$ cat src/rtl/array_prod.sv
// array_prod: sequential signed fixed-point dot product, one multiply per clock.
//   clock     - rising-edge clock
//   reset     - async active-low clear; its release starts a new computation
//   arrayA/B  - packed vectors, element i at [i*BITWIDTH +: BITWIDTH], Q(QN).(QM)
//   dataReady - high once result holds the completed dot product
//   result    - saturated Q(QN).(QM) dot product, held until the next reset
module array_prod #(
  parameter int NUM_ELEMS = 8,
  parameter int QN = 6,
  parameter int QM = 11,
  localparam int BITWIDTH = QN + QM + 1
) (
  input  logic                          clock,
  input  logic                          reset,
  input  logic [BITWIDTH*NUM_ELEMS-1:0] arrayA,
  input  logic [BITWIDTH*NUM_ELEMS-1:0] arrayB,
  output logic                          dataReady,
  output logic [BITWIDTH-1:0]           result
);
  localparam int ACCW = 2 * BITWIDTH + $clog2(NUM_ELEMS);
  localparam int IW = $clog2(NUM_ELEMS + 1);
  localparam logic signed [ACCW-1:0] MAXV = {{(ACCW-BITWIDTH+1){1'b0}}, {(BITWIDTH-1){1'b1}}};
  localparam logic signed [ACCW-1:0] MINV = ~MAXV;
  typedef enum logic {ACCUM, DONE} stateType;
  stateType state, stateNext;
  logic [IW-1:0] index;
  logic signed [BITWIDTH-1:0] elemA, elemB;
  logic signed [2*BITWIDTH-1:0] product;
  logic signed [ACCW-1:0] acc, shifted;
  logic [BITWIDTH-1:0] saturated;
  logic lastElem;
  always_comb begin
    elemA = '0;
    elemB = '0;
    for (int i = 0; i < NUM_ELEMS; i++)
      if (index == IW'(i)) begin
        elemA = arrayA[i*BITWIDTH +: BITWIDTH];
        elemB = arrayB[i*BITWIDTH +: BITWIDTH];
      end
  end
  assign product = elemA * elemB;
  assign shifted = acc >>> QM;
  assign saturated = shifted > MAXV ? MAXV[BITWIDTH-1:0] :
                     shifted < MINV ? MINV[BITWIDTH-1:0] : shifted[BITWIDTH-1:0];
  // index runs one past the last element so the extra edge can load result
  assign lastElem = index == IW'(NUM_ELEMS);
  always_comb begin
    stateNext = state;
    if (state == ACCUM && lastElem) stateNext = DONE;
  end
  always_ff @(posedge clock or negedge reset) begin
    if (!reset) begin
      state <= ACCUM;
      index <= '0;
      acc <= '0;
      result <= '0;
      dataReady <= 1'b0;
    end else begin
      state <= stateNext;
      if (state == ACCUM && !lastElem) begin
        acc <= acc + ACCW'(product);
        index <= index + IW'(1);
      end
      if (state == ACCUM && lastElem) begin
        result <= saturated;
        dataReady <= 1'b1;
      end
    end
  end
endmodule

$ cat config.mk
export PLATFORM = ihp-sg13g2
export DESIGN_NAME = array_prod
export DESIGN_NICKNAME = d
export VERILOG_FILES = /design/src/rtl/array_prod.sv
export SDC_FILE = /design/constraint.sdc
export NUM_CORES = 1
export LEC_CHECK = 0
export BUFFER_PORTS_ARGS = -buffer_cell sg13g2_buf_2
export CAP_MARGIN = 20
export CORE_MARGIN = 18
export CORE_UTILIZATION = 59
export DETAILED_ROUTE_END_ITERATION = 12
export PLACE_DENSITY_LB_ADDON = 0.1
export SETUP_SLACK_MARGIN = 0.05
export SYNTH_ARGS = -nofsm -noshare
export SYNTH_HDL_FRONTEND = slang
export SYNTH_SLANG_ARGS = --single-unit
$ cat constraint.sdc
create_clock -name clock -period 11.9 [get_ports clock]
set_clock_uncertainty 0.05 [all_clocks]
set_input_delay 1.19 -clock clock [delete_from_list [all_inputs] [get_ports clock]]
set_output_delay 1.19 -clock clock [all_outputs]
set_load 0.02 [all_outputs]
$ cat ihp-sg13g2_excerpts/config.mk
# From ihp-sg13g2/config.mk (excerpt)
# A value set with ?= is a default, which the design's own settings replace.
export DONT_USE_CELLS += \
sg13g2_lgcp_1 \
sg13g2_sighold \
sg13g2_slgcp_1 \
sg13g2_dfrbp_2
export IO_PLACER_V ?= Metal2
export IO_PLACER_H ?= Metal3
export CORE_MARGIN ?= 17.5
export PLACE_DENSITY ?= 0.65
export MIN_ROUTING_LAYER    ?= Metal2
export MAX_ROUTING_LAYER    ?= Metal5
$ cat ihp-sg13g2_excerpts/tech.lef
# From ihp-sg13g2/lef/sg13g2_tech.lef (excerpt)
LAYER Metal1
  TYPE ROUTING ;
  DIRECTION HORIZONTAL ;
  PITCH 0.42 ;
  WIDTH 0.16 ;
END Metal1
LAYER Metal2
  TYPE ROUTING ;
  DIRECTION VERTICAL ;
  PITCH 0.48 ;
  WIDTH 0.20 ;
END Metal2
LAYER Metal3
  TYPE ROUTING ;
  DIRECTION HORIZONTAL ;
  PITCH 0.42 ;
  WIDTH 0.20 ;
END Metal3
LAYER Metal4
  TYPE ROUTING ;
  DIRECTION VERTICAL ;
  PITCH 0.48 ;
  WIDTH 0.20 ;
END Metal4
LAYER Metal5
  TYPE ROUTING ;
  DIRECTION HORIZONTAL ;
  PITCH 0.42 ;
  WIDTH 0.20 ;
END Metal5
# From ihp-sg13g2/lef/sg13g2_stdcell.lef (excerpt)
SITE CoreSite
  CLASS CORE ;
  SIZE 0.48 BY 3.78 ;
END CoreSite
$ cat ihp-sg13g2_excerpts/setRC.tcl
# From ihp-sg13g2/setRC.tcl (excerpt)
# kohm/um and pF/um, for estimates until the routed wires are extracted.
set_layer_rc -layer Metal2 -resistance 2.53519E-03 -capacitance 1.69121E-04
set_layer_rc -layer Metal3 -resistance 1.54329E-03 -capacitance 1.82832E-04
set_layer_rc -layer Metal4 -resistance 6.31424E-04 -capacitance 1.66454E-04
set_layer_rc -layer Metal5 -resistance 6.84051E-04 -capacitance 8.57431E-05
set_wire_rc -signal -resistance 2.07259E-03 -capacitance 1.73072E-04
set_wire_rc -clock -resistance 2.48603E-03 -capacitance 1.44812E-04
$ cat ihp-sg13g2_excerpts/cells.lib
/* An excerpt, not the whole library; the values are those that the flow read. It holds, for a
   selection of cell families, the type with the most total area after synthesis of the first run.
   It also covers part of the worst setup path after layout of the first run. Some of that path's
   arcs have their delay table, in full. Where several tables fit an arc's edges, the slowest sets
   its delay; tables that set no delay on this path are left out. Everything else is left out. */
/* ihp-sg13g2/lib/sg13g2_stdcell_typ_1p20V_25C.lib */
library (sg13g2_stdcell_typ_1p20V_25C) {
  delay_model : table_lookup;
  capacitive_load_unit (1,pf);
  leakage_power_unit : "1pW";
  time_unit : "1ns";
  voltage_unit : "1V";
  nom_temperature : 25;
  nom_voltage : 1.2;
  operating_conditions (sg13g2_stdcell_typ_1p20V_25C) {
    process : 1;
    temperature : 25;
    voltage : 1.2;
  }
  lu_table_template (TIMING_DELAY_7x7ds1) {
    variable_1 : input_net_transition;
    variable_2 : total_output_net_capacitance;
  }
  cell (sg13g2_a21oi_1) {
    area : 9.072;
    cell_leakage_power : 114.477;
    pin (Y) {
      direction : "output";
      function : "!((A1*A2)+B1)";
    }
    pin (A1) {
      direction : "input";
      capacitance : 0.00301392;
      rise_capacitance : 0.00298592;
      fall_capacitance : 0.00304192;
    }
    pin (A2) {
      direction : "input";
      capacitance : 0.00304949;
      rise_capacitance : 0.00309582;
      fall_capacitance : 0.00300316;
    }
    pin (B1) {
      direction : "input";
      capacitance : 0.00287829;
      rise_capacitance : 0.0029488;
      fall_capacitance : 0.00280779;
    }
  }
  cell (sg13g2_a221oi_1) {
    area : 14.5152;
    pin (Y) {
      direction : "output";
      function : "!((A1*A2)+(B1*B2)+C1)";
      timing () {
        related_pin : "A1";
        timing_sense : negative_unate;
        timing_type : combinational;
        when : "(A2 * !B1 * !B2 * !C1)";
        cell_fall (TIMING_DELAY_7x7ds1) {
          index_1 ("0.0186, 0.0966, 0.174, 0.3294, 0.6408, 1.263, 2.5074");
          index_2 ("0.001, 0.0234, 0.039, 0.0648, 0.108, 0.18, 0.3");
          values ( \
            "0.0513112, 0.151401, 0.216943, 0.323935, 0.502083, 0.797444, 1.28912", \
            "0.0874307, 0.193523, 0.25923, 0.36619, 0.54412, 0.839857, 1.33134", \
            "0.111719, 0.232021, 0.300224, 0.408135, 0.586031, 0.881494, 1.37388", \
            "0.147314, 0.294523, 0.372509, 0.488092, 0.669152, 0.964636, 1.45568", \
            "0.197578, 0.389442, 0.485829, 0.623048, 0.824796, 1.13196, 1.62447", \
            "0.264848, 0.524419, 0.650969, 0.827479, 1.07415, 1.42764, 1.95458", \
            "0.351872, 0.70733, 0.880998, 1.11602, 1.44133, 1.88687, 2.51316" \
          );
        }
      }
    }
    pin (A1) {
      direction : "input";
      capacitance : 0.00296655;
      rise_capacitance : 0.00294125;
      fall_capacitance : 0.00299185;
    }
    pin (A2) {
      direction : "input";
      capacitance : 0.00300247;
      rise_capacitance : 0.00305076;
      fall_capacitance : 0.00295419;
    }
    pin (B1) {
      direction : "input";
      capacitance : 0.00292453;
      rise_capacitance : 0.00291621;
      fall_capacitance : 0.00293285;
    }
    pin (B2) {
      direction : "input";
      capacitance : 0.00302059;
      rise_capacitance : 0.00308525;
      fall_capacitance : 0.00295594;
    }
    pin (C1) {
      direction : "input";
      capacitance : 0.0028559;
      rise_capacitance : 0.00293337;
      fall_capacitance : 0.00277843;
    }
  }
  cell (sg13g2_and3_1) {
    area : 12.7008;
    pin (X) {
      direction : "output";
      function : "(A*B*C)";
      timing () {
        related_pin : "C";
        timing_sense : positive_unate;
        timing_type : combinational;
        cell_fall (TIMING_DELAY_7x7ds1) {
          index_1 ("0.0186, 0.0966, 0.174, 0.3294, 0.6408, 1.263, 2.5074");
          index_2 ("0.001, 0.0234, 0.039, 0.0648, 0.108, 0.18, 0.3");
          values ( \
            "0.0691248, 0.127808, 0.163167, 0.220994, 0.317289, 0.477243, 0.743771", \
            "0.107598, 0.167, 0.202496, 0.260353, 0.356611, 0.516647, 0.782975", \
            "0.133672, 0.194448, 0.230026, 0.287952, 0.384342, 0.544417, 0.810937", \
            "0.171955, 0.236009, 0.271603, 0.329525, 0.425936, 0.586035, 0.852555", \
            "0.224921, 0.29634, 0.33174, 0.389874, 0.486123, 0.646142, 0.912649", \
            "0.289271, 0.372907, 0.411, 0.468294, 0.564599, 0.724253, 0.990121", \
            "0.369636, 0.471019, 0.512221, 0.572568, 0.667637, 0.828499, 1.09372" \
          );
        }
      }
    }
    pin (A) {
      direction : "input";
      capacitance : 0.00253572;
      rise_capacitance : 0.0025286;
      fall_capacitance : 0.00254283;
    }
    pin (B) {
      direction : "input";
      capacitance : 0.00251441;
      rise_capacitance : 0.00255653;
      fall_capacitance : 0.00247229;
    }
    pin (C) {
      direction : "input";
      capacitance : 0.00252248;
      rise_capacitance : 0.00257661;
      fall_capacitance : 0.00246835;
    }
  }
  cell (sg13g2_dfrbpq_1) {
    area : 48.9888;
    cell_leakage_power : 510.516;
    pin (Q) {
      direction : "output";
      function : "IQ";
    }
    pin (CLK) {
      direction : "input";
      capacitance : 0.00276968;
      rise_capacitance : 0.00296935;
      fall_capacitance : 0.00253673;
    }
    pin (D) {
      direction : "input";
      capacitance : 0.00141962;
      rise_capacitance : 0.00140953;
      fall_capacitance : 0.00142972;
    }
    pin (RESET_B) {
      direction : "input";
      capacitance : 0.00508666;
      rise_capacitance : 0.00509659;
      fall_capacitance : 0.00507838;
    }
    ff (IQ,IQN) {
      clear : "RESET_B'";
      clocked_on : "CLK";
      next_state : "D";
    }
  }
  cell (sg13g2_nand2_1) {
    area : 7.2576;
    cell_leakage_power : 81.2456;
    pin (Y) {
      direction : "output";
      function : "!(A*B)";
    }
    pin (A) {
      direction : "input";
      capacitance : 0.00288593;
      rise_capacitance : 0.00292764;
      fall_capacitance : 0.00284422;
    }
    pin (B) {
      direction : "input";
      capacitance : 0.00297812;
      rise_capacitance : 0.00309603;
      fall_capacitance : 0.0028602;
    }
  }
  cell (sg13g2_o21ai_1) {
    area : 9.072;
    cell_leakage_power : 126.64;
    pin (Y) {
      direction : "output";
      function : "!((A1+A2)*B1)";
      timing () {
        related_pin : "A2";
        timing_sense : negative_unate;
        timing_type : combinational;
        cell_fall (TIMING_DELAY_7x7ds1) {
          index_1 ("0.0186, 0.0966, 0.174, 0.3294, 0.6408, 1.263, 2.5074");
          index_2 ("0.001, 0.0234, 0.039, 0.0648, 0.108, 0.18, 0.3");
          values ( \
            "0.0393224, 0.133673, 0.19786, 0.304057, 0.481726, 0.777599, 1.27088", \
            "0.0625656, 0.168741, 0.233757, 0.340186, 0.518086, 0.81456, 1.30742", \
            "0.0752713, 0.197652, 0.26575, 0.373535, 0.551716, 0.848064, 1.34173", \
            "0.0903018, 0.244209, 0.320506, 0.435625, 0.617644, 0.914489, 1.40805", \
            "0.105905, 0.314431, 0.408094, 0.540585, 0.739224, 1.04678, 1.54334", \
            "0.119384, 0.412472, 0.536391, 0.703169, 0.938571, 1.28172, 1.80436", \
            "0.127418, 0.532428, 0.707497, 0.935265, 1.23622, 1.65535, 2.25106" \
          );
        }
      }
    }
    pin (A1) {
      direction : "input";
      capacitance : 0.00337155;
      rise_capacitance : 0.00346418;
      fall_capacitance : 0.00327892;
    }
    pin (A2) {
      direction : "input";
      capacitance : 0.0033406;
      rise_capacitance : 0.00352754;
      fall_capacitance : 0.00315366;
    }
    pin (B1) {
      direction : "input";
      capacitance : 0.00320963;
      rise_capacitance : 0.00329962;
      fall_capacitance : 0.00311964;
    }
  }
  cell (sg13g2_xnor2_1) {
    area : 14.5152;
    cell_leakage_power : 194.767;
    pin (Y) {
      direction : "output";
      function : "!(A^B)";
    }
    pin (A) {
      direction : "input";
      capacitance : 0.00562179;
      rise_capacitance : 0.00565498;
      fall_capacitance : 0.0055886;
    }
    pin (B) {
      direction : "input";
      capacitance : 0.00508831;
      rise_capacitance : 0.00510961;
      fall_capacitance : 0.00506701;
    }
  }
}
After elaboration in Yosys (flattened, before gate mapping)
Index checks and enable logic that the tools add are counted.
- multiply operators: 1
- eq/ne operators: 8
- shifts and indexed selects: 0
- reduce and logical (&&, ||, !) cells: 4
- div/mod/pow operators: 0
- add/sub/neg operators: 2
- bitwise operators: 1
- order comparisons: 2
- muxes and demuxes: 18
- operators with widths (cell ; number):
    $mux W18 ; 18
    $add A39 B36 Y39 ; 1
    $mul A18 B18 Y36 ; 1
    $gt A28 B18 Y1 const B ; 1
    $lt A28 B18 Y1 const B ; 1
    $eq A4 B3 Y1 const B ; 4
    $eq A4 B2 Y1 const B ; 2
    $add A4 B1 Y4 const B ; 1
    $eq A4 B1 Y1 const B ; 1
    $eq A4 B4 Y1 const B ; 1
    $logic_not A4 Y1 ; 1
    $logic_and A1 B1 Y1 ; 2
    $logic_not A1 Y1 ; 1
    $not A1 Y1 ; 1
- bits in latches: 0
- output and inout bits: 19
- memories: 0
- bits in writable memories: 0
- bits in registers: 62
- memory bits (read-only): 0

Longest topological paths before layout
Gate-level depths: netlist of the first run.
- depth in word-level cells: 11
- mapped depth: 49

Least setup slack after synthesis of the first run
Ideal clock, no wire load.
- kind: in2reg
- start point: input port arrayA[40]
- end point: register acc[37]
- stages: 41
- data required time: 11.729 ns
- arrival time: 5.677 ns
- slack: 6.051 ns
- path buffers: 7
- cell sequence: mux4_1 nor2_1 or4_1 buf_4 buf_8 or4_2 buf_2 o21ai_1 nand4_1 a221oi_1 or4_1 o21ai_1 a21o_1 nand2_1 buf_4 o21ai_1 a221oi_1 xnor2_1 [... 5 more ...] nand3b_1 and2_1 buf_8 a221oi_1 nor2b_2 a221oi_1 o21ai_1 nand3_1 a21o_2 a22oi_1 o21ai_1 and2_1 buf_4 o21ai_1 nand2_2 nor2_2 xnor2_1 o21ai_1
- word-level cells in the longest chain between the ends: 8
- ends and longest elaborated chain (item ; line ; RTL):
    start, declared ; 15 ; input logic [BITWIDTH*NUM_ELEMS-1:0] arrayA,
    $mux W18 (6 in series) ; 36 ; if (index == IW'(i)) begin
    $mul A18 B18 Y36 ; 41 ; assign product = elemA * elemB;
    $add A39 B36 Y39 ; 61 ; acc <= acc + ACCW'(product);
    end signal, assigned ; 61 ;
    end, declared ; 29 ; logic signed [ACCW-1:0] acc, shifted;
No other way between the ends.
A chain may end at the register's enable or synchronous reset.

Final worst setup path of the first run
- start point: register index[0]
- end point: register acc[38]
- word-level cells in the longest chain between the ends: 11
- ends and longest elaborated chain (item ; line ; RTL):
    start, declared ; 26 ; logic [IW-1:0] index;
    start signal, assigned ; 62 ; index <= index + IW'(1);
    $logic_not A4 Y1 ; 36 ;
    $mux W18 (8 in series) ; 36 ;
    $mul A18 B18 Y36 ; 41 ;
    $add A39 B36 Y39 ; 61 ;
Several ways; a longest one is shown, not always the timed one.

The excerpt's cells in the synthesized netlist of the first run
- instances and area (cell ; number ; area of all instances (um2)):
    xnor2_1 ; 559 ; 8114.0
    o21ai_1 ; 398 ; 3610.7
    nand2_1 ; 490 ; 3556.2
    dfrbpq_1 ; 62 ; 3037.3
    a21oi_1 ; 335 ; 3039.1
    a221oi_1 ; 81 ; 1175.7
    and3_1 ; 41 ; 520.7
    types not in the excerpt (37) ; 2249 ; 24771.1
    all cells ; 4215 ; 47824.8

Worst setup path after layout of the first run, arc by arc
With extracted wires. A load is pins plus wire; the timer also models wire resistance, so a delay can differ from the table's value at that load.
- kind: reg2reg
- clock arrival at the launching flip-flop: 0.2195 ns
- arc by arc (cell ; arc ; edge in and out ; input wire delay (ns) ; input transition (ns) ; output load (pF) ; arc delay (ns) ; output arrival (ns)):
    dfrbpq_1 ; CLK -> Q ; rise -> rise ; 0.0000 ; 0.0266 ; 0.0256 ; 0.2312 ; 0.4507
    buf_1 ; A -> X ; rise -> rise ; 0.0004 ; 0.1095 ; 0.0272 ; 0.1632 ; 0.6143
    buf_1 ; A -> X ; rise -> rise ; 0.0001 ; 0.1171 ; 0.0440 ; 0.2120 ; 0.8265
    buf_1 ; A -> X ; rise -> rise ; 0.0010 ; 0.1843 ; 0.0316 ; 0.1957 ; 1.0232
    buf_1 ; A -> X ; rise -> rise ; 0.0000 ; 0.1351 ; 0.0446 ; 0.2188 ; 1.2420
    buf_1 ; A -> X ; rise -> rise ; 0.0004 ; 0.1866 ; 0.0434 ; 0.2291 ; 1.4715
    mux2_1 ; S -> X ; rise -> fall ; 0.0002 ; 0.1823 ; 0.0071 ; 0.2128 ; 1.6844
    and3_1 ; C -> X ; fall -> fall ; 0.0001 ; 0.0452 ; 0.0086 ; 0.1023 ; 1.7868
    a221oi_1 ; C1 -> Y ; fall -> rise ; 0.0002 ; 0.0403 ; 0.0138 ; 0.1649 ; 1.9518
    buf_1 ; A -> X ; rise -> rise ; 0.0002 ; 0.2321 ; 0.0653 ; 0.2985 ; 2.2506
    buf_1 ; A -> X ; rise -> rise ; 0.0017 ; 0.2698 ; 0.0344 ; 0.2211 ; 2.4734
    nand2_1 ; B -> Y ; rise -> fall ; 0.0004 ; 0.1469 ; 0.0334 ; 0.2275 ; 2.7012
    [... 17 more ...] ; -- ; -- ; -- ; -- ; -- ; -- ; --
    nor2b_2 ; B_N -> Y ; rise -> rise ; 0.0002 ; 0.2081 ; 0.0179 ; 0.2002 ; 6.1786
    a221oi_1 ; A1 -> Y ; rise -> fall ; 0.0004 ; 0.0951 ; 0.0050 ; 0.1055 ; 6.2845
    o21ai_1 ; A2 -> Y ; fall -> rise ; 0.0001 ; 0.0860 ; 0.0196 ; 0.2196 ; 6.5042
    nand3_1 ; B -> Y ; rise -> fall ; 0.0004 ; 0.2232 ; 0.0039 ; 0.1256 ; 6.6302
    a21o_2 ; A2 -> X ; fall -> fall ; 0.0000 ; 0.0808 ; 0.0119 ; 0.1696 ; 6.7999
    a22oi_1 ; A2 -> Y ; fall -> rise ; 0.0001 ; 0.0427 ; 0.0048 ; 0.0932 ; 6.8931
    o21ai_1 ; A2 -> Y ; rise -> fall ; 0.0000 ; 0.0814 ; 0.0036 ; 0.0699 ; 6.9631
    and2_1 ; A -> X ; fall -> fall ; 0.0000 ; 0.0480 ; 0.0163 ; 0.1073 ; 7.0704
    a221oi_1 ; C1 -> Y ; fall -> rise ; 0.0003 ; 0.0598 ; 0.0056 ; 0.1107 ; 7.1815
    o21ai_1 ; A1 -> Y ; rise -> fall ; 0.0000 ; 0.1375 ; 0.0063 ; 0.1081 ; 7.2896
    xnor2_1 ; A -> Y ; fall -> fall ; 0.0000 ; 0.0664 ; 0.0043 ; 0.1072 ; 7.3969
    o21ai_1 ; A2 -> Y ; fall -> rise ; 0.0000 ; 0.0515 ; 0.0020 ; 0.0782 ; 7.4752
- arrival time: 7.4752 ns
- data required time: 11.9439 ns
- slack: 4.4687 ns

==> report_table.html, run 1 <==
<table>
<tr><th>Metric</th><th>Value</th></tr>
<tr><th colspan="2">Status</th></tr>
<tr><td>Run status</td><td>finished, violations left</td></tr>
<tr><td>Violated checks</td><td>fanout limit</td></tr>
<tr><th colspan="2">Worst setup path</th></tr>
<tr><td>Cell type group with the largest total delay on the critical path</td><td>compound AO/OA/AOI/OAI gates</td></tr>
<tr><td>Largest incremental delay on the critical path</td><td>0.40 ns</td></tr>
<tr><td>Worst Path Required</td><td>11.94 ns</td></tr>
<tr><td>Critical path class</td><td>reg -&gt; reg</td></tr>
<tr><td>Crit path DAT</td><td>7.48 ns</td></tr>
<tr><td>Number of buffer and inverter instances along the worst setup path</td><td>8</td></tr>
<tr><td>Master of the slowest instance on the critical path</td><td>sg13g2_a221oi_1</td></tr>
<tr><td>Setup crit start kind</td><td>flip-flop</td></tr>
<tr><td>Worst Setup End Kind</td><td>flip-flop</td></tr>
<tr><td>Top fanout value on the critical path</td><td>8</td></tr>
<tr><th colspan="2">Placed design</th></tr>
<tr><td>Detailed Place HPWL</td><td>107300 um</td></tr>
<tr><td>Port Buffer Count</td><td>308</td></tr>
<tr><td>Placed cell areas</td><td>46430 um^2</td></tr>
<tr><td>Post-place setup slack</td><td>4.603 ns</td></tr>
<tr><td>Placer Congestion</td><td>0.6582</td></tr>
<tr><th colspan="2">Global route</th></tr>
<tr><td>Number of antenna violations at the first check in global routing</td><td>0</td></tr>
<tr><td>Gr ovfl total</td><td>0</td></tr>
<tr><td>Vias in the first global route</td><td>27.51k</td></tr>
<tr><td>Overall Global Routing Usage</td><td>15.56%</td></tr>
<tr><td>First-pass GRT wire length</td><td>187000 um</td></tr>
<tr><td>Maximum number of pins on one net before global-route repair</td><td>17</td></tr>
<tr><th colspan="2">Clock tree</th></tr>
<tr><td>Number of sinks handled by clock tree synthesis</td><td>62</td></tr>
<tr><td>Number of buffers inserted during clock tree synthesis</td><td>17</td></tr>
<tr><td>Quantity of hold-fixing buffers added after cts</td><td>0</td></tr>
<tr><td>Clk buf depth</td><td>2</td></tr>
<tr><td>Root Buffer</td><td>sg13g2_buf_16</td></tr>
<tr><td>Later-pin clock latency in the skew report</td><td>0.23 ns</td></tr>
<tr><td>CTS tree</td><td>done</td></tr>
<tr><td>Clock slew seen by the registers of the worst setup and hold paths</td><td>0.03 ns</td></tr>
<tr><td>Total number of H-tree levels</td><td>4</td></tr>
<tr><td>Post-cts gate resize count</td><td>0</td></tr>
<tr><td>Post-CTS Setup Repair Bufs</td><td>0</td></tr>
<tr><th colspan="2">Floorplan</th></tr>
<tr><td>Width of the chip</td><td>320.7 um</td></tr>
<tr><td>I/O Pins</td><td>309</td></tr>
<tr><td>Floorplan Core Area</td><td>80560 um^2</td></tr>
<tr><td>Die outline height</td><td>320.7 um</td></tr>
<tr><td>Initial standard-cell utilization of the core</td><td>59.37%</td></tr>
<tr><td>Full die area</td><td>102900 um^2</td></tr>
<tr><td>Taps Inserted</td><td>0</td></tr>
<tr><td>Std-Cell Rows</td><td>75</td></tr>
<tr><th colspan="2">Power and ir drop</th></tr>
<tr><td>Highest ir drop seen on vdd</td><td>0.003238 V</td></tr>
<tr><td>P per Cell Area</td><td>32.08 nW/um^2</td></tr>
<tr><td>Static power due to leakage</td><td>2250 nW</td></tr>
<tr><th colspan="2">STA</th></tr>
<tr><td>Max-slew violations</td><td>0</td></tr>
<tr><td>Headroom to the max-slew limit</td><td>60.23%</td></tr>
<tr><td>Final setup TNS</td><td>0 ns</td></tr>
<tr><td>Unrepaired setup endpoints after global routing</td><td>no</td></tr>
<tr><td>Worst-margin pin slew</td><td>0.9971 ns</td></tr>
<tr><td>Pins over their fanout limit</td><td>1</td></tr>
<tr><td>Setup-failing EPs final</td><td>0</td></tr>
<tr><td>Slack of the critical path</td><td>4.469 ns</td></tr>
<tr><td>Post-layout min period</td><td>7.431 ns</td></tr>
<tr><td>Fraction of the cycle the final worst path needs</td><td>62.45%</td></tr>
<tr><td>Final hold viol count</td><td>0</td></tr>
<tr><td>Maximum operating frequency</td><td>0.1346 GHz</td></tr>
<tr><th colspan="2">Layout</th></tr>
<tr><td>Number of fill cells</td><td>4885</td></tr>
<tr><td>Top library cells by usage in the layout, fill and taps aside</td><td>sg13g2_xnor2_1, sg13g2_nand2_1, sg13g2_o21ai_1</td></tr>
<tr><td>Most common cell after layout, fill and taps aside</td><td>sg13g2_xnor2_1</td></tr>
<tr><td>Layout overhead on the synthesized area</td><td>-1.282%</td></tr>
<tr><td>Post-Layout Inst Area</td><td>47220 um^2</td></tr>
<tr><td>Count of nets after finishing</td><td>4579</td></tr>
<tr><td>ANT cells</td><td>0</td></tr>
<tr><td>Share of post-route cells with drive strength above 1</td><td>9.513%</td></tr>
<tr><th colspan="2">Synth</th></tr>
<tr><td>Synthesized netlist net count</td><td>4505</td></tr>
<tr><td>Number of distinct library cells after synthesis</td><td>44</td></tr>
<tr><td>Post-Syn Area per Cell</td><td>11.35 um^2</td></tr>
<tr><td>Cells after synthesis</td><td>4215</td></tr>
<tr><td>Number of flip-flops and latches in the synthesized netlist</td><td>62</td></tr>
<tr><td>Primary FF master, synth</td><td>sg13g2_dfrbpq_1</td></tr>
<tr><td>Post-synthesis sequential area ratio</td><td>6.351%</td></tr>
<tr><td>Count of yosys warnings during synthesis</td><td>1</td></tr>
<tr><td>Post-synth design cell area</td><td>47830 um^2</td></tr>
<tr><th colspan="2">Route</th></tr>
<tr><td>Routed wire length per instance</td><td>29.17 um</td></tr>
<tr><td>Number of DRC markers in iteration 0</td><td>2020</td></tr>
<tr><td>Number of iterations in the first detailed-routing pass</td><td>5</td></tr>
<tr><td>Total Wirelength</td><td>125100 um</td></tr>
<tr><td>Detailed-route DRC error count</td><td>0</td></tr>
<tr><td>Average via count per standard cell</td><td>6.683</td></tr>
<tr><td>Remaining antenna violation count</td><td>0</td></tr>
<tr><td>Total via count after detailed routing</td><td>28.66k</td></tr>
<tr><th colspan="2">Worst hold path</th></tr>
<tr><td>Worst min path class</td><td>reg -&gt; reg</td></tr>
<tr><th colspan="2">Flow run</th></tr>
<tr><td>Number of maximum-capacitance constraint violations</td><td>0</td></tr>
</table>
## cells in the mapped netlist, types with 5 or more instances
cell,number,area (um^2)
sg13g2_nand3_1,127,1152
sg13g2_and4_1,17,246.8
sg13g2_nand2b_1,111,1007
sg13g2_a21o_1,129,1638
sg13g2_and3_1,41,520.7
sg13g2_nor2_2,16,174.2
sg13g2_buf_2,113,1025
sg13g2_buf_8,49,1156
sg13g2_xnor2_1,559,8114
sg13g2_xor2_1,168,2439
sg13g2_or2_1,64,580.6
sg13g2_buf_1,239,1735
sg13g2_nand4_1,55,598.8
sg13g2_dfrbpq_1,62,3037
sg13g2_or4_1,12,174.2
sg13g2_nor2b_2,9,114.3
sg13g2_buf_4,65,943.5
sg13g2_a221oi_1,81,1176
sg13g2_a21oi_2,19,275.8
sg13g2_or3_1,17,215.9
sg13g2_nand2_1,490,3556
sg13g2_inv_1,91,495.3
sg13g2_nand3b_1,46,584.2
sg13g2_mux2_1,88,1597
sg13g2_nor3_2,12,196.0
sg13g2_nand2_2,6,65.32
sg13g2_nor4_1,24,261.3
sg13g2_and2_1,102,925.3
sg13g2_nor4_2,6,130.6
sg13g2_a21oi_1,335,3039
sg13g2_a22oi_1,121,1313
sg13g2_nor3_1,61,553.4
sg13g2_mux4_1,20,762.0
sg13g2_nor2_1,361,2620
sg13g2_inv_2,5,36.29
sg13g2_buf_16,23,1043
sg13g2_nor2b_1,63,571.5
sg13g2_o21ai_1,398,3611
## layer usage
| layer | vias up | GRT usage, % | wire length, um |
|---|---|---|---|
| Metal4 | 55 | 0.7224 | 7839 |
| Metal2 | 13170 | 33.44 | 53920 |
| Metal3 | 1031 | 28.44 | 62720 |
| Metal1 | 14410 | - | - |
| Metal5 | - | 0.07327 | 623 |
## final cells by class
cell class	count	area, um^2	share of cell area, %
sequential	62	3037	6.433
multi-input combinational	3568	38360	81.24
inverter	96	531.6	1.126
clock inverter	2	10.89	0.02306
clock buffer	17	771.1	1.633
timing repair buffer	544	4507	9.545
## report_power, final
group,internal [mW],switching [mW]
Combinational,0.324,0.410
Sequential,0.409,0.0692
Clock,0.206,0.0938
Total,0.939,0.573
## path summary, 6_finish.rpt
check | startpoint | endpoint | slack [ns] | cells after the start
setup / recovery | index[0] | acc[38] | 4.47 | 40
hold / removal | result[8] | result[8] | 0.23 | 2
setup reg to reg | index[0] | acc[38] | 4.47 | 40
hold reg to reg | result[8] | result[8] | 0.23 | 2
max in group asynchronous | reset | acc[5] | 9.86 | 4
min in group asynchronous | reset | result[12] | 1.13 | 1
## sequential cells by signal (all words and copies together), names as in the netlist
name,count
index,4
state,1
acc,39
result,18
## worst min-delay path, cell delays in order, from the launching register on
cell and delay [ns]:
sg13g2_dfrbpq_1 0.17, sg13g2_nand2_1 0.03, sg13g2_o21ai_1 0.04
## stage by stage
stage | utilization (%) | hold WS, ns | power [mW] | instances
after CTS | 58.61 | 0.2332 | 1.515 | 4289
after global routing | 58.61 | 0.2507 | 1.622 | 4289
final | 58.61 | 0.2296 | 1.515 | 4289
after floorplan | - | 0.2124 | 1.061 | 4215
after global placement | 57.64 | 0.2214 | 1.197 | 4270
after detailed placement | 57.64 | 0.2258 | 1.207 | 4270
## cells by family (layout without fill, tap and decap cells)
group | count (synthesis) | in the layout | synth area share (%)
compound gates | 1084 | 1084 | 23.14
mux | 110 | 110 | 5.015
simple gates | 1647 | 1647 | 29.98
flops | 62 | 62 | 6.351
buf+inv | 585 | 659 | 13.45
xor+xnor | 727 | 727 | 22.07
Note: power is estimated with default switching activity, not from simulation.
==> inputs of run 2 (changes only) <==
Settings changed: ABC_AREA set to 1.
Clock period 11.9 ns to 7 ns, I/O delays scaled along.
==> run 2 against run 1 <==
Net effect: the run still ends with fanout limit unresolved; combinational power up 35%; total power is 52% higher; maximum frequency is 26% higher; die area decreased by 15%; hold slack improved by 0.0011 ns; critical path depth is 6 higher; largest power group unchanged.
==> report_table.html, run 2 <==
<table>
<tr><th>Metric</th><th>Value</th></tr>
<tr><th colspan="2">Synth</th></tr>
<tr><td>Post-synth top area cell</td><td>sg13g2_nand2_1</td></tr>
<tr><td>Cells after synthesis</td><td>3854</td></tr>
<tr><td>Number of flip-flops and latches in the synthesized netlist</td><td>62</td></tr>
<tr><td>Primary FF master, synth</td><td>sg13g2_dfrbpq_1</td></tr>
<tr><td>Number of distinct library cells after synthesis</td><td>35</td></tr>
<tr><td>Commonest cells in the synthesized netlist</td><td>sg13g2_nand2_1, sg13g2_nor2_1, sg13g2_xnor2_1</td></tr>
<tr><td>Post-synthesis sequential area ratio</td><td>7.679%</td></tr>
<tr><td>Cell with the most instances after synthesis</td><td>sg13g2_nand2_1</td></tr>
<tr><td>Count of yosys warnings during synthesis</td><td>1</td></tr>
<tr><td>Leading cell types by total area after synthesis</td><td>sg13g2_nand2_1, sg13g2_xnor2_1, sg13g2_xor2_1</td></tr>
<tr><td>Post-synth design cell area</td><td>39560 um^2</td></tr>
<tr><td>Synthesized netlist net count</td><td>4144</td></tr>
<tr><td>Post-Syn Area per Cell</td><td>10.26 um^2</td></tr>
<tr><td>Top cell type's share of synthesized area</td><td>13.93%</td></tr>
<tr><th colspan="2">Layout</th></tr>
<tr><td>Number of fill cells</td><td>4087</td></tr>
<tr><td>Share of post-route cells with drive strength above 1</td><td>12.21%</td></tr>
<tr><td>Layout overhead on the synthesized area</td><td>4.225%</td></tr>
<tr><td>Post-Layout Inst Area</td><td>41230 um^2</td></tr>
<tr><td>Max reg flops</td><td>39</td></tr>
<tr><td>Biggest regs</td><td>acc (39), result (18), index (4)</td></tr>
<tr><td>Top library cells by usage in the layout, fill and taps aside</td><td>sg13g2_nand2_1, sg13g2_nor2_1, sg13g2_xnor2_1</td></tr>
<tr><td>ANT cells</td><td>0</td></tr>
<tr><td>Most common cell after layout, fill and taps aside</td><td>sg13g2_nand2_1</td></tr>
<tr><td>Largest register by flop count</td><td>acc</td></tr>
<tr><td>Count of nets after finishing</td><td>4425</td></tr>
<tr><th colspan="2">STA</th></tr>
<tr><td>Max-slew violations</td><td>0</td></tr>
<tr><td>Pins over their fanout limit</td><td>1</td></tr>
<tr><td>Final hold viol count</td><td>0</td></tr>
<tr><td>Setup-failing EPs final</td><td>0</td></tr>
<tr><td>Final setup TNS</td><td>0 ns</td></tr>
<tr><td>Maximum operating frequency</td><td>0.1691 GHz</td></tr>
<tr><td>Final Hold Slack</td><td>0.2307 ns</td></tr>
<tr><td>Fraction of the cycle the final worst path needs</td><td>84.50%</td></tr>
<tr><td>Unrepaired setup endpoints after global routing</td><td>no</td></tr>
<tr><td>Headroom to the max-slew limit</td><td>66.14%</td></tr>
<tr><td>Worst-margin pin slew</td><td>0.8489 ns</td></tr>
<tr><td>Post-layout min period</td><td>5.915 ns</td></tr>
<tr><th colspan="2">Global route</th></tr>
<tr><td>Overall Global Routing Usage</td><td>14.75%</td></tr>
<tr><td>Number of antenna violations at the first check in global routing</td><td>0</td></tr>
<tr><td>Gr ovfl total</td><td>0</td></tr>
<tr><td>Vias in the first global route</td><td>22.61k</td></tr>
<tr><td>Maximum number of pins on one net before global-route repair</td><td>17</td></tr>
<tr><td>First-pass GRT wire length</td><td>149900 um</td></tr>
<tr><th colspan="2">Worst setup path</th></tr>
<tr><td>Master of the slowest instance on the critical path</td><td>sg13g2_nor4_1</td></tr>
<tr><td>Worst Path Required</td><td>7.13 ns</td></tr>
<tr><td>Reg2reg end</td><td>acc[37]</td></tr>
<tr><td>Depth of the worst register-to-register path</td><td>46</td></tr>
<tr><td>Cell mode on critical path</td><td>sg13g2_nand2_2</td></tr>
<tr><td>Critical path class</td><td>reg -&gt; reg</td></tr>
<tr><td>Crit path DAT</td><td>6.04 ns</td></tr>
<tr><td>Register-to-Register Setup Slack</td><td>1.08 ns</td></tr>
<tr><td>Top fanout value on the critical path</td><td>8</td></tr>
<tr><td>Largest incremental delay on the critical path</td><td>0.69 ns</td></tr>
<tr><td>Source of the worst register-to-register timing path</td><td>index[2]</td></tr>
<tr><td>Worst Setup End Kind</td><td>flip-flop</td></tr>
<tr><td>Setup crit start kind</td><td>flip-flop</td></tr>
<tr><th colspan="2">Clock tree</th></tr>
<tr><td>Clock slew seen by the registers of the worst setup and hold paths</td><td>0.03 ns</td></tr>
<tr><td>Post-cts gate resize count</td><td>0</td></tr>
<tr><td>Root Buffer</td><td>sg13g2_buf_8</td></tr>
<tr><td>Quantity of hold-fixing buffers added after cts</td><td>0</td></tr>
<tr><td>CTS tree</td><td>done</td></tr>
<tr><td>Number of sinks handled by clock tree synthesis</td><td>62</td></tr>
<tr><td>Number of buffers inserted during clock tree synthesis</td><td>17</td></tr>
<tr><td>Total number of H-tree levels</td><td>4</td></tr>
<tr><td>Post-CTS Setup Repair Bufs</td><td>0</td></tr>
<tr><td>Later-pin clock latency in the skew report</td><td>0.31 ns</td></tr>
<tr><td>Clk buf depth</td><td>2</td></tr>
<tr><th colspan="2">Worst hold path</th></tr>
<tr><td>Hold depth</td><td>1</td></tr>
<tr><td>End point of the worst hold path</td><td>acc[0]</td></tr>
<tr><td>Worst min path class</td><td>reg -&gt; reg</td></tr>
<tr><td>Launch instance of the worst min-delay path</td><td>acc[0]</td></tr>
<tr><th colspan="2">Route</th></tr>
<tr><td>Number of DRC markers in iteration 0</td><td>1595</td></tr>
<tr><td>Routed wire length per instance</td><td>23.73 um</td></tr>
<tr><td>Average via count per standard cell</td><td>5.782</td></tr>
<tr><td>Total via count after detailed routing</td><td>23.91k</td></tr>
<tr><td>Remaining antenna violation count</td><td>0</td></tr>
<tr><td>Total Wirelength</td><td>98110 um</td></tr>
<tr><td>Number of iterations in the first detailed-routing pass</td><td>5</td></tr>
<tr><td>Detailed-route DRC error count</td><td>0</td></tr>
<tr><th colspan="2">Floorplan</th></tr>
<tr><td>Full die area</td><td>86980 um^2</td></tr>
<tr><td>Floorplan Core Area</td><td>66380 um^2</td></tr>
<tr><td>Initial standard-cell utilization of the core</td><td>59.59%</td></tr>
<tr><td>Taps Inserted</td><td>0</td></tr>
<tr><td>Std-Cell Rows</td><td>68</td></tr>
<tr><td>I/O Pins</td><td>309</td></tr>
<tr><td>Width of the chip</td><td>294.9 um</td></tr>
<tr><td>Die outline height</td><td>294.9 um</td></tr>
<tr><th colspan="2">Power and ir drop</th></tr>
<tr><td>Static power due to leakage</td><td>1708 nW</td></tr>
<tr><td>Highest ir drop seen on vdd</td><td>0.004613 V</td></tr>
<tr><td>P per Cell Area</td><td>55.96 nW/um^2</td></tr>
<tr><th colspan="2">Status</th></tr>
<tr><td>Run status</td><td>finished, violations left</td></tr>
<tr><td>Violated checks</td><td>fanout limit</td></tr>
<tr><th colspan="2">Placed design</th></tr>
<tr><td>Placed cell areas</td><td>40470 um^2</td></tr>
<tr><td>Detailed Place HPWL</td><td>85650 um</td></tr>
<tr><td>Placer Congestion</td><td>0.5795</td></tr>
<tr><td>Port Buffer Count</td><td>308</td></tr>
<tr><th colspan="2">Flow run</th></tr>
<tr><td>Number of maximum-capacitance constraint violations</td><td>0</td></tr>
</table>
==> run 2: changes by cell type after synthesis, sizes merged, moves of 107 or more <==
cell	change
nand2	+370
buf	-304
inv	+291
o21ai	-276
xnor2	-187
xor2	+134
nand3	+118
nor2	+116
nor2b	+107
==> run 2: stage by stage <==
| step | setup WS, ns | power, mW | cells | utilization [%] |
|---|---|---|---|---|
| 5_1_grt | 0.4502 | 2.475 | 4135 | 62.11 |
| 3_5_place_dp | 1.186 | 1.813 | 4116 | 60.96 |
| 3_3_place_gp | 1.081 | 1.800 | 4116 | 60.96 |
| 6_report | 1.085 | 2.307 | 4135 | 62.11 |
| 2_1_floorplan | 2.615 | 1.568 | 3854 | - |
| 4_1_cts | 1.150 | 2.321 | 4135 | 62.11 |
==> run 2: critical path: cells and delay by family, from the launching register on <==
kind	cells	cell delay (ns)
xor gates and xnor gates	6	0.94
and+or+nand+nor	33	3.44
DFF	1	0.28
AOI/OAI and AO/OA	3	0.28
buffers and inverters	4	0.81
==> run 2: kinds of logic after synthesis <==
group,after synthesis,share of synthesized area [%]
xor+xnor,674,24.73
flops,62,7.679
compound gates,529,12.92
simple gates,2017,41.70
buf+inv,572,12.97
==> run 2: per-layer routing <==
layer | vias to the layer above | part of all wire [%] | global-route usage (%) | wire, um
Metal5 | - | 0.033 | 0 | 32
Metal4 | 8 | 6.5 | 0.4236 | 6367
Metal3 | 781 | 43 | 23.32 | 41990
Metal2 | 10560 | 51 | 36.56 | 49720
Metal1 | 12560 | - | - | -
==> run 2: report_power, final <==
part | total, mW | internal (mW) | switching (mW)
sequential | 0.822 | 0.692 | 0.129
combinational | 0.991 | 0.459 | 0.532
clock | 0.494 | 0.343 | 0.150
total | 2.31 | 1.49 | 0.812
==> run 2: worst max path at each step <==
| stage | from | to | cells after the start |
|---|---|---|---|
| after floorplan | index[1] | acc[38] | 45 |
| after global placement | index[2] | acc[38] | 47 |
| after detailed placement | index[2] | acc[37] | 46 |
| after CTS | index[3] | acc[38] | 49 |
| after global routing | index[3] | acc[37] | 51 |
| final | index[2] | acc[37] | 46 |
==> run 2: final cells by class <==
| cell class | count | area (um^2) | area share, % |
|---|---|---|---|
| flip-flops and latches | 62 | 3037 | 7.367 |
| inverters | 387 | 2232 | 5.413 |
| clock inverters | 2 | 10.89 | 0.02641 |
| multi-input cells | 3220 | 31390 | 76.14 |
| repair buffers | 447 | 3808 | 9.238 |
| clock buffers | 17 | 749.3 | 1.818 |
==> inputs of run 3 (changes only) <==
Clock period 7 ns to 6.19 ns, I/O delays scaled along.
==> run 3 against run 2 <==
Net effect: the flow still finishes with violations (fanout limit); clock power rose by 16%; flip-flop and latch count did not move; die area did not move; combinational power rose by 13%; critical path type unchanged; largest power group unchanged.
==> report_table.html, run 3 (synthesized netlist as in run 2, its figures left out) <==
<table>
<tr><th>Metric</th><th>Value</th></tr>
<tr><th colspan="2">STA</th></tr>
<tr><td>Final Hold Slack</td><td>0.2306 ns</td></tr>
<tr><td>Final setup TNS</td><td>0 ns</td></tr>
<tr><td>Headroom to the max-slew limit</td><td>76.85%</td></tr>
<tr><td>Fraction of the cycle the final worst path needs</td><td>91.30%</td></tr>
<tr><td>Final hold viol count</td><td>0</td></tr>
<tr><td>Setup-failing EPs final</td><td>0</td></tr>
<tr><td>Pins over their fanout limit</td><td>1</td></tr>
<tr><td>Post-layout min period</td><td>5.652 ns</td></tr>
<tr><td>Slack of the critical path</td><td>0.5384 ns</td></tr>
<tr><td>Maximum operating frequency</td><td>0.1769 GHz</td></tr>
<tr><td>Unrepaired setup endpoints after global routing</td><td>no</td></tr>
<tr><td>Worst-margin pin slew</td><td>0.5804 ns</td></tr>
<tr><td>Max-slew violations</td><td>0</td></tr>
<tr><th colspan="2">Clock tree</th></tr>
<tr><td>CTS tree</td><td>done</td></tr>
<tr><td>Clk buf depth</td><td>2</td></tr>
<tr><td>Later-pin clock latency in the skew report</td><td>0.31 ns</td></tr>
<tr><td>Total number of H-tree levels</td><td>4</td></tr>
<tr><td>Quantity of hold-fixing buffers added after cts</td><td>0</td></tr>
<tr><td>Clock slew seen by the registers of the worst setup and hold paths</td><td>0.03 ns</td></tr>
<tr><td>Number of sinks handled by clock tree synthesis</td><td>62</td></tr>
<tr><td>Root Buffer</td><td>sg13g2_buf_8</td></tr>
<tr><td>Number of buffers inserted during clock tree synthesis</td><td>17</td></tr>
<tr><th colspan="2">Power and ir drop</th></tr>
<tr><td>Switching power of the nets</td><td>932.4 uW</td></tr>
<tr><td>P per Cell Area</td><td>63.01 nW/um^2</td></tr>
<tr><td>Internal portion of total power</td><td>1.689 mW</td></tr>
<tr><td>Switching power share of the total</td><td>35.55%</td></tr>
<tr><td>Static power due to leakage</td><td>1682 nW</td></tr>
<tr><td>Share of power burned in combinational logic</td><td>42.8%</td></tr>
<tr><td>Clk network pwr share</td><td>21.8%</td></tr>
<tr><td>Highest ir drop seen on vdd</td><td>0.003283 V</td></tr>
<tr><td>Total power</td><td>2.623 mW</td></tr>
<tr><td>Sequential group share of total power</td><td>35.4%</td></tr>
<tr><th colspan="2">Worst setup path</th></tr>
<tr><td>Depth of the worst register-to-register path</td><td>51</td></tr>
<tr><td>Crit path DAT</td><td>5.78 ns</td></tr>
<tr><td>Worst Setup End Kind</td><td>flip-flop</td></tr>
<tr><td>Cell mode on critical path</td><td>sg13g2_nand2_2</td></tr>
<tr><td>Largest incremental delay on the critical path</td><td>0.28 ns</td></tr>
<tr><td>Worst Path Required</td><td>6.32 ns</td></tr>
<tr><td>Master of the slowest instance on the critical path</td><td>sg13g2_dfrbpq_1</td></tr>
<tr><td>Setup crit start kind</td><td>flip-flop</td></tr>
<tr><td>Source of the worst register-to-register timing path</td><td>index[2]</td></tr>
<tr><td>Register-to-Register Setup Slack</td><td>0.54 ns</td></tr>
<tr><td>Top fanout value on the critical path</td><td>8</td></tr>
<tr><td>Critical path class</td><td>reg -&gt; reg</td></tr>
<tr><td>Reg2reg end</td><td>acc[38]</td></tr>
<tr><th colspan="2">Layout</th></tr>
<tr><td>ANT cells</td><td>0</td></tr>
<tr><td>Cell Count, Final, Fillers Out</td><td>4173</td></tr>
<tr><td>Most common cell after layout, fill and taps aside</td><td>sg13g2_nand2_1</td></tr>
<tr><td>Max reg flops</td><td>39</td></tr>
<tr><td>Count of nets after finishing</td><td>4463</td></tr>
<tr><td>Top library cells by usage in the layout, fill and taps aside</td><td>sg13g2_nand2_1, sg13g2_nor2_1, sg13g2_xnor2_1</td></tr>
<tr><td>Share of post-route cells with drive strength above 1</td><td>12.75%</td></tr>
<tr><td>Biggest regs</td><td>acc (39), result (18), index (4)</td></tr>
<tr><td>Post-Layout Inst Area</td><td>41630 um^2</td></tr>
<tr><td>Largest register by flop count</td><td>acc</td></tr>
<tr><td>Final core utilization</td><td>62.72%</td></tr>
<tr><td>Layout overhead on the synthesized area</td><td>5.243%</td></tr>
<tr><th colspan="2">Floorplan</th></tr>
<tr><td>Die outline height</td><td>294.9 um</td></tr>
<tr><td>Taps Inserted</td><td>0</td></tr>
<tr><td>I/O Pins</td><td>309</td></tr>
<tr><td>Full die area</td><td>86980 um^2</td></tr>
<tr><td>Width of the chip</td><td>294.9 um</td></tr>
<tr><td>Std-Cell Rows</td><td>68</td></tr>
<tr><td>Floorplan Core Area</td><td>66380 um^2</td></tr>
<tr><td>Initial standard-cell utilization of the core</td><td>59.59%</td></tr>
<tr><th colspan="2">Flow run</th></tr>
<tr><td>Number of maximum-capacitance constraint violations</td><td>0</td></tr>
<tr><th colspan="2">Placed design</th></tr>
<tr><td>Detailed Place HPWL</td><td>86280 um</td></tr>
<tr><td>Placed cell areas</td><td>40680 um^2</td></tr>
<tr><td>Post-place setup slack</td><td>0.4632 ns</td></tr>
<tr><td>DP Cell Count</td><td>4142</td></tr>
<tr><td>Placer Congestion</td><td>0.5800</td></tr>
<tr><td>Port Buffer Count</td><td>308</td></tr>
<tr><th colspan="2">Global route</th></tr>
<tr><td>Number of antenna violations at the first check in global routing</td><td>0</td></tr>
<tr><td>Gr ovfl total</td><td>0</td></tr>
<tr><td>First-pass GRT wire length</td><td>151300 um</td></tr>
<tr><td>Vias in the first global route</td><td>22.86k</td></tr>
<tr><td>Maximum number of pins on one net before global-route repair</td><td>17</td></tr>
<tr><td>Overall Global Routing Usage</td><td>14.83%</td></tr>
<tr><th colspan="2">Route</th></tr>
<tr><td>Total Wirelength</td><td>99060 um</td></tr>
<tr><td>Detailed-route DRC error count</td><td>0</td></tr>
<tr><td>Total via count after detailed routing</td><td>24.02k</td></tr>
<tr><td>Number of DRC markers in iteration 0</td><td>1557</td></tr>
<tr><td>Average via count per standard cell</td><td>5.757</td></tr>
<tr><td>Remaining antenna violation count</td><td>0</td></tr>
<tr><td>Routed wire length per instance</td><td>23.74 um</td></tr>
<tr><td>Number of iterations in the first detailed-routing pass</td><td>5</td></tr>
<tr><th colspan="2">Worst hold path</th></tr>
<tr><td>End point of the worst hold path</td><td>acc[0]</td></tr>
<tr><td>Worst min path class</td><td>reg -&gt; reg</td></tr>
<tr><td>Hold depth</td><td>1</td></tr>
<tr><td>Launch instance of the worst min-delay path</td><td>acc[0]</td></tr>
<tr><th colspan="2">Status</th></tr>
<tr><td>Run status</td><td>finished, violations left</td></tr>
<tr><td>Violated checks</td><td>fanout limit</td></tr>
</table>
## run 3: changes by cell type in the layout (fill, tap and decap cells not counted), moves of 3 or more
cell / before / now
sg13g2_buf_1: 136 / 159
sg13g2_buf_2: 311 / 320
sg13g2_buf_4: 0 / 5
sg13g2_nand2_1: 759 / 756
sg13g2_nand2_2: 107 / 110
sg13g2_nor2_1: 469 / 465
sg13g2_nor2_2: 24 / 28
## run 3: timing repair
item / CTS / global route
setup buffers: 0 / 12
endpoints found under the setup margin: 0 / 5
gates resized for setup: 0 / 16
## run 3: power by group through the flow
stage | sequential [mW] | combinational [mW] | clock [mW]
6_report | 0.928 | 1.12 | 0.571
5_1_grt | 0.951 | 1.25 | 0.599
4_1_cts | 0.933 | 1.12 | 0.582
3_5_place_dp | 0.937 | 1.12 | 0
3_3_place_gp | 0.936 | 1.10 | 0
2_1_floorplan | 0.856 | 0.917 | 0
## run 3: worst max-delay path by stage
stage | startpoint | end
after floorplan | index[1] | acc[38]
after global placement | index[2] | acc[38]
after detailed placement | index[0] | acc[38]
after CTS | index[0] | acc[37]
after global routing | index[2] | acc[38]
final | index[2] | acc[38]
## run 3: final cells by class
class                           count  area [um^2]
Multi-Input combinational cell   3220        31440
Clock inverter                      2        10.89
Fill cell                        4088        24750
Inverter                          387         2239
Clock buffer                       17        749.3
Sequential cell                    62         3037
Timing Repair Buffer              485         4153
## run 3: per-layer routing
layer	routed length (um)	global-route usage, %
Metal2	48930	35.92
Metal3	43220	24.10
Metal4	6760	0.4482
Metal5	143	0
## run 3: worst max-delay path, delay by kind of cell, from the launching register on
family	cells	cell delay (ns)
simple gates	32	2.46
xor+xnor	11	1.64
buf+inv	8	1.12
flops	1	0.28
